$ cat config.mk
export PLATFORM = ihp-sg13g2
export DESIGN_NAME = fp_expand_flat
export DESIGN_NICKNAME = d
export VERILOG_FILES = /design/src/rtl/fp_expand_if.sv /design/src/rtl/fp_expand.sv /design/src/flat_wrapper.sv
export SDC_FILE = /design/constraint.sdc
export NUM_CORES = 1
export LEC_CHECK = 0
export ABC_AREA = 1
export BUFFER_PORTS_ARGS = -buffer_cell sg13g2_buf_2
export CORE_ASPECT_RATIO = 1.2
export CORE_UTILIZATION = 56
export DETAILED_ROUTE_END_ITERATION = 8
export GPL_ROUTABILITY_DRIVEN = 0
export GPL_TIMING_DRIVEN = 1
export PLACE_DENSITY = 0.84
export SLEW_MARGIN = 20
export SYNTH_ARGS = -nofsm -noshare
export SYNTH_HDL_FRONTEND = slang
export SYNTH_SLANG_ARGS = --single-unit
$ cat constraint.sdc
create_clock -name clk -period 1.4 [get_ports clk]
set_clock_uncertainty 0.1 [all_clocks]
set_input_delay 0.14 -clock clk [delete_from_list [all_inputs] [get_ports clk]]
set_output_delay 0.14 -clock clk [all_outputs]
set_load 0.02 [all_outputs]
$ cat src/rtl/fp_expand_if.sv
// Handshake bundle for the float-to-linear expander: compressed sample in,
// 12-bit two's-complement linear value out.
interface fp_expand_if;
    logic        in_valid;
    logic        in_ready;
    logic        sign;
    logic [2:0]  exponent;
    logic [3:0]  significand;
    logic        out_valid;
    logic        out_ready;
    logic [11:0] dout;

    modport master (
        output in_valid, sign, exponent, significand, out_ready,
        input  in_ready, out_valid, dout
    );

    modport slave (
        input  in_valid, sign, exponent, significand, out_ready,
        output in_ready, out_valid, dout
    );
endinterface

$ cat src/rtl/fp_expand.sv
// Serial expander: sign/exponent/significand to 12-bit two's complement,
// one left shift per cycle, registered valid/ready on both sides.
//
// state | meaning
// IDLE  | in_ready high, waiting for a sample
// SHIFT | shifting mag left once per cycle until count reaches zero
// SIGN  | apply sign to mag and load dout
// HOLD  | out_valid high, waiting for out_ready
module fp_expand (
    input  logic        clk,
    input  logic        rst_n,
    fp_expand_if.slave  bus
);
    typedef enum logic [1:0] {
        IDLE  = 2'd0,
        SHIFT = 2'd1,
        SIGN  = 2'd2,
        HOLD  = 2'd3
    } state_t;

    state_t      state;
    logic        sign_q;
    logic [2:0]  count;
    logic [10:0] mag;
    logic [11:0] mag_ext;

    assign mag_ext = {1'b0, mag};

    always_ff @(posedge clk) begin
        if (!rst_n) begin
            state         <= IDLE;
            sign_q        <= 1'b0;
            count         <= 3'd0;
            mag           <= 11'd0;
            bus.in_ready  <= 1'b1;
            bus.out_valid <= 1'b0;
            bus.dout      <= 12'h000;
        end else begin
            case (state)
                IDLE: begin
                    if (bus.in_valid) begin
                        sign_q       <= bus.sign;
                        count        <= bus.exponent;
                        mag          <= {7'b0, bus.significand};
                        bus.in_ready <= 1'b0;
                        state        <= SHIFT;
                    end
                end
                SHIFT: begin
                    if (count != 3'd0) begin
                        mag   <= mag << 1;
                        count <= count - 3'd1;
                    end else begin
                        state <= SIGN;
                    end
                end
                SIGN: begin
                    // Magnitude tops out at 1920, so the 12-bit negate never wraps.
                    bus.dout      <= sign_q ? (12'd0 - mag_ext) : mag_ext;
                    bus.out_valid <= 1'b1;
                    state         <= HOLD;
                end
                HOLD: begin
                    if (bus.out_ready) begin
                        bus.out_valid <= 1'b0;
                        bus.in_ready  <= 1'b1;
                        state         <= IDLE;
                    end
                end
                default: begin
                    state         <= IDLE;
                    bus.in_ready  <= 1'b1;
                    bus.out_valid <= 1'b0;
                end
            endcase
        end
    end
endmodule
$ cat src/flat_wrapper.sv
// flat-port wrapper written by rule: the top's interface ports become plain ports
module fp_expand_flat 
  (clk, rst_n, bus_in_valid, bus_sign, bus_exponent, bus_significand, bus_out_ready, bus_in_ready, bus_out_valid, bus_dout);
  fp_expand_if bus_i ();
  input  logic clk;
  input  logic rst_n;
  input wire logic [$bits(bus_i.in_valid)-1:0] bus_in_valid;
  input wire logic [$bits(bus_i.sign)-1:0] bus_sign;
  input wire logic [$bits(bus_i.exponent)-1:0] bus_exponent;
  input wire logic [$bits(bus_i.significand)-1:0] bus_significand;
  input wire logic [$bits(bus_i.out_ready)-1:0] bus_out_ready;
  output wire logic [$bits(bus_i.in_ready)-1:0] bus_in_ready;
  output wire logic [$bits(bus_i.out_valid)-1:0] bus_out_valid;
  output wire logic [$bits(bus_i.dout)-1:0] bus_dout;
  assign bus_i.in_valid = bus_in_valid;
  assign bus_i.sign = bus_sign;
  assign bus_i.exponent = bus_exponent;
  assign bus_i.significand = bus_significand;
  assign bus_i.out_ready = bus_out_ready;
  assign bus_in_ready = bus_i.in_ready;
  assign bus_out_valid = bus_i.out_valid;
  assign bus_dout = bus_i.dout;
  fp_expand u_core (.clk(clk), .rst_n(rst_n), .bus(bus_i));
endmodule
=== After elaboration in Yosys (flattened, before gate mapping) ===
Cells that the tools add are included.

* Memory bits (read-only): 0
* Input port bits: 12
* Latch bits: 0
* Memories: 0
* Bits in writable memories: 0
* Register bits after elaboration: 31
* Output and inout port bits: 14
* Word-level logic and storage cells: 42

* Shift-type cells: 0
* Add/sub/neg operators: 2
* Reductions and logical operators: 10
* Divide/modulo/power cells: 0
* Eq/ne operators: 7
* Bitwise logic cells: 0
* Multiplexer cells: 16
* Multipliers: 0
* Magnitude comparators: 0

{| class="wikitable"
|+ Operator list
! kind !! count
|-
| 11-bit two-way mux || 2
|-
| 11-bit one-hot mux with 2 select lines || 1
|-
| 12-bit two-way mux || 1
|-
| 1-bit by 11-bit subtractor with 12-bit output (first input constant) || 1
|-
| 3-bit AND reduction || 3
|-
| 2-bit one-hot mux with 4 select lines || 1
|-
| 2-bit two-way mux || 3
|-
| 3-bit two-way mux || 2
|-
| 2-bit != test (second input constant) || 3
|-
| 3-bit one-hot mux with 2 select lines || 1
|-
| 2-bit nonzero test || 3
|-
| 2-bit == test (second input constant) || 2
|-
| 1-bit one-hot mux with 2 select lines || 2
|-
| 2-bit AND reduction || 2
|-
| 1-bit two-way mux || 3
|-
| 3-bit nonzero test || 1
|-
| 3-bit by 1-bit subtractor with 3-bit output (second input constant) || 1
|-
| 2-bit by 1-bit == test with 1-bit output (second input constant) || 1
|-
| 2-bit logical NOT || 1
|-
| 2-bit by 1-bit != test with 1-bit output (second input constant) || 1
|}

=== Logic depth before layout (Yosys ltp) ===
* Word-level depth: 3
* Gate-level depth with buffers: 9
* Gate-level depth less buffers: 8

=== Least setup slack after synthesis ===
OpenSTA, ideal clock, no wires.

* Path type: register to register
* Start: register u_core.mag[1]
* End: register u_core.bus.dout[10] (netlist name)
* Period minus slack after synthesis: 1139 ps
* Library setup time: 118 ps
* Setup slack: 261 ps
* Path buffers: 0
* Cell stages (with the launch flop): 9
* Arrival time: 921 ps
* Required time: 1182 ps
* Cells stage by stage: dfrbpq_1 nor2_2 nand4_1 nor3_2 nand4_1 nand3_1 nand2_1 nor2b_1 nor2b_2

* Word-level cells in the longest chain between the ends: 2

{| class="wikitable"
|+ RTL lines
! item !! line !! source
|-
| start: declaration || fp_expand.sv:24 || <nowiki>logic [10:0] mag;</nowiki>
|-
| start signal: assignment || fp_expand.sv:44 || <nowiki>mag <= {7'b0, bus.significand};</nowiki>
|-
| start signal: assignment || fp_expand.sv:51 || <nowiki>mag <= mag << 1;</nowiki>
|-
| 1-bit by 11-bit subtractor with 12-bit output || fp_expand.sv:59 || <nowiki>bus.dout <= sign_q ? (12'd0 - mag_ext) : mag_ext;</nowiki>
|-
| 12-bit two-way mux || fp_expand.sv:59 ||
|}

No other way between the ends.
A chain may end at the register's enable or synchronous reset.

=== Worst setup path in the final report ===
* Start: register u_core.mag[3]
* End: register u_core.bus.dout[10] (netlist name)

* Word-level cells in the longest chain between the ends: 2

{| class="wikitable"
|+ RTL lines
! item !! line
|-
| 1-bit by 11-bit subtractor with 12-bit output || fp_expand.sv:59
|-
| 12-bit two-way mux || fp_expand.sv:59
|}

No other way between the ends.

==> impl_metrics.ini <==
[status]
status = finished, final reports clean

[global_route]
grt_max_degree = 9
track_usage_pct = 6.14
globalRouteOverflowTotal = 0
grt_antenna_before_repair = 0
grt_pass1_vias = 1338
grt_pass1_wl_mm = 7.45

[layout]
n_antenna_cell = 0
layout_commonest_cell = a21oi_1
area_growth_pct = 23.6
layout_common_cells = 36 x a21oi_1, 31 x tiehi, 29 x dfrbpq_1, 28 x buf_2, 22 x o21ai_1
layout-drive-gt1-share_pct = 18.5
finalNonFillerCells = 260
layout.nets = 273

[critical_path]
cp.required_ps = 1400
reg2reg_depth = 9
arrival_ps = 1290
critPathMaxFanout = 4
slowest_stage = dfrbpq_1
cp_cell_sequence = inv_1 -> nand4_1 -> buf_2 -> nor3_2 -> nand4_1 -> nand3_1 -> nand2_1 -> nor2b_1 -> nor2b_2
path_class = flip-flop to flip-flop
cpMostUsedCell = nand4_1
endpoint_kind = flip-flop
critical_path.startpoint_type = flip-flop
critPathMaxStageDelay_ps = 210
r2r_end = u_core.bus.dout[10]$_SDFFE_PN0P_
reg2reg_slack_ps = 120
r2r_start = u_core.mag[3]$_SDFFE_PN0P_

[sta]
finalHoldViolations = 0
finalMaxSlewViolations = 0
max_slew_margin_pct = 92.6
worst-slew-pin-transition_ps = 185
drv_fanout = 0
fin_crit_ps = 1280
fmax_mhz = 778
grt_setup_unrepaired = no
finalCritPeriodShare_pct = 91.8
fin_tns_setup_ps = 0
holdWs_ps = 14.3
finalSetupViolations = 0

[placed_design]
numPortBuffers = 25
placed_cells = 245
dpl.hpwl_mm = 3.51

[synth]
synth-seq-cells = 31
synth_area_mm2 = 0.00285
syn_inst = 183
synth.top_cell.area_share_pct = 53.3
syn_avg_cell_area_um2 = 15.6
ys_seq_area_share_pct = 53.3
synth_area_leaders = dfrbpq_1 53%, a21oi_1 11%, o21ai_1 7.0%, nor2_1 4.1%, inv_1 3.6%
yosysTopAreaCell = dfrbpq_1
synth.distinct_cells = 22
yosys_warnings = 1

[detailed_routing]
vias_per_cell = 5.23
wl_metal4_um = 88
drc = 0
ant_nets = 0
wl_metal2_mm = 2.61
avgRoutedWirePerCell_um = 17.9
firstDrtPassIters = 4
wl_mm = 4.65
vias = 1360
dr.first_iter.drc_count = 45
route.metal3.wl_mm = 1.95

[worst_hold_path]
min_path_type = input pin to flip-flop
holdPathEnd = u_core.bus.dout[1]$_SDFFE_PN0P_
hold_depth = 3
hp-start = rst_n

[power_and_ir_drop]
vdd_drop_max_uv = 4450
power.density_mw_per_mm2 = 639
leakagePower_nw = 97.5

[clock_tree]
cts_buffers = 9
clock_sinks = 31
htree_levels = 3
cts_tree = built
root_buffer = buf_4
path_clk_slew_ps = 40
clk-insertion-delay-late_ps = 220
cts.path.max_buffers = 2

[floorplanning]
start_util_pct = 58.2
fp.dieH_um = 113
io_pins = 26
die_w_um = 100
tapCellCount = 0
design.die.area_mm2 = 0.0113
placementRows = 20
core_area_mm2 = 0.00490

[job]
max_cap_violations = 0
==> power by group <==
part           internal, mW  switching (mW)
combinational         0.163           0.242
clock                 0.236           0.202
sequential             1.35          0.0605
total                  1.74           0.504
==> worst max-delay path: cells and delay by family (launching register included) <==
| kind | cells | cell delay, ps |
|---|---|---|
| buffers and inverters | 2 | 180 |
| flip-flops | 1 | 210 |
| AND/OR/NAND/NOR | 7 | 680 |
==> metal layers <==
metal | global-route usage (%) | share of wire (%) | vias to the layer above
Metal1 | - | - | 765
Metal3 | 9.22 | 42 | 22
Metal5 | 0 | 0 | -
Metal4 | 0 | 1.9 | 0
Metal2 | 16.1 | 56 | 573
==> synthesized netlist by cell type <==
master,number
nor2b_2,1
inv_4,1
inv_2,1
buf_8,1
xnor2_1,6
nor2b_1,2
buf_1,6
nor2_1,16
nand4_1,2
nand2_1,14
nor2_2,4
o21ai_1,22
nand3_1,6
xor2_1,2
tiehi,1
a221oi_1,1
a21oi_1,36
nor3_2,1
inv_1,19
nor3_1,8
dfrbpq_1,31
a22oi_1,2
==> registers in the layout, summed over array words and instances (netlist names) <==
| signal | flops |
|---|---|
| u_core.count | 3 |
| u_core.mag | 11 |
| u_core.state | 2 |
| u_core.sign_q | 1 |
| u_core.bus.out_valid | 1 |
| u_core.bus.dout | 12 |
| u_core.bus.in_ready | 1 |
==> cell type report <==
cell class                      instances  area (um^2)
Sequential cell                        31         1520
Fill cell                             259         1380
Multi-Input combinational cell        123         1140
Timing Repair Buffer                   44          379
Tie cell                               31          225
Clock buffer                            9          131
Inverter                               21          123
Clock inverter                          1         5.44
==> repair_timing <==
item / CTS / global route
setup buffers: 0 / 4
hold buffers: 0 / 1
resized for setup: 0 / 3
hold endpoints to repair: 0 / 1
endpoints found under the setup margin: 0 / 2
==> per-stage QoR <==
step           setup WS [ps]  util (%)  area (um^2)  power, mW
2_1_floorplan            261         -         3070       1.69
3_3_place_gp             160      68.0         3330       1.79
3_5_place_dp             134      68.0         3330       1.80
4_1_cts                  120      70.8         3470       2.24
5_1_grt                 9.56      71.9         3520       2.36
6_report                 115      71.9         3520       2.25
==> worst max path at each step <==
| stage | end | cells past startpoint | from |
|---|---|---|---|
| after floorplan | u_core.bus.dout[10]$_SDFFE_PN0P_ | 8 | u_core.mag[1]$_SDFFE_PN0P_ |
| after global placement | u_core.bus.dout[10]$_SDFFE_PN0P_ | 8 | u_core.mag[1]$_SDFFE_PN0P_ |
| after detailed placement | u_core.bus.dout[10]$_SDFFE_PN0P_ | 8 | u_core.mag[1]$_SDFFE_PN0P_ |
| after CTS | u_core.bus.dout[10]$_SDFFE_PN0P_ | 8 | u_core.mag[1]$_SDFFE_PN0P_ |
| after global routing | u_core.bus.dout[10]$_SDFFE_PN0P_ | 9 | u_core.mag[3]$_SDFFE_PN0P_ |
| final | u_core.bus.dout[10]$_SDFFE_PN0P_ | 9 | u_core.mag[3]$_SDFFE_PN0P_ |
==> cell families (layout without fill, tap and decap cells) <==
group           after synthesis  count (layout)  share of synthesized area (%)
simple gates                 54              54                           16.0
other cells                   1              31                          0.255
compound gates               61              61                           19.7
flops                        31              31                           53.3
buf+inv                      28              75                           6.62
xor+xnor                      8               8                           4.07
Note: power is estimated with default switching activity, not from simulation.
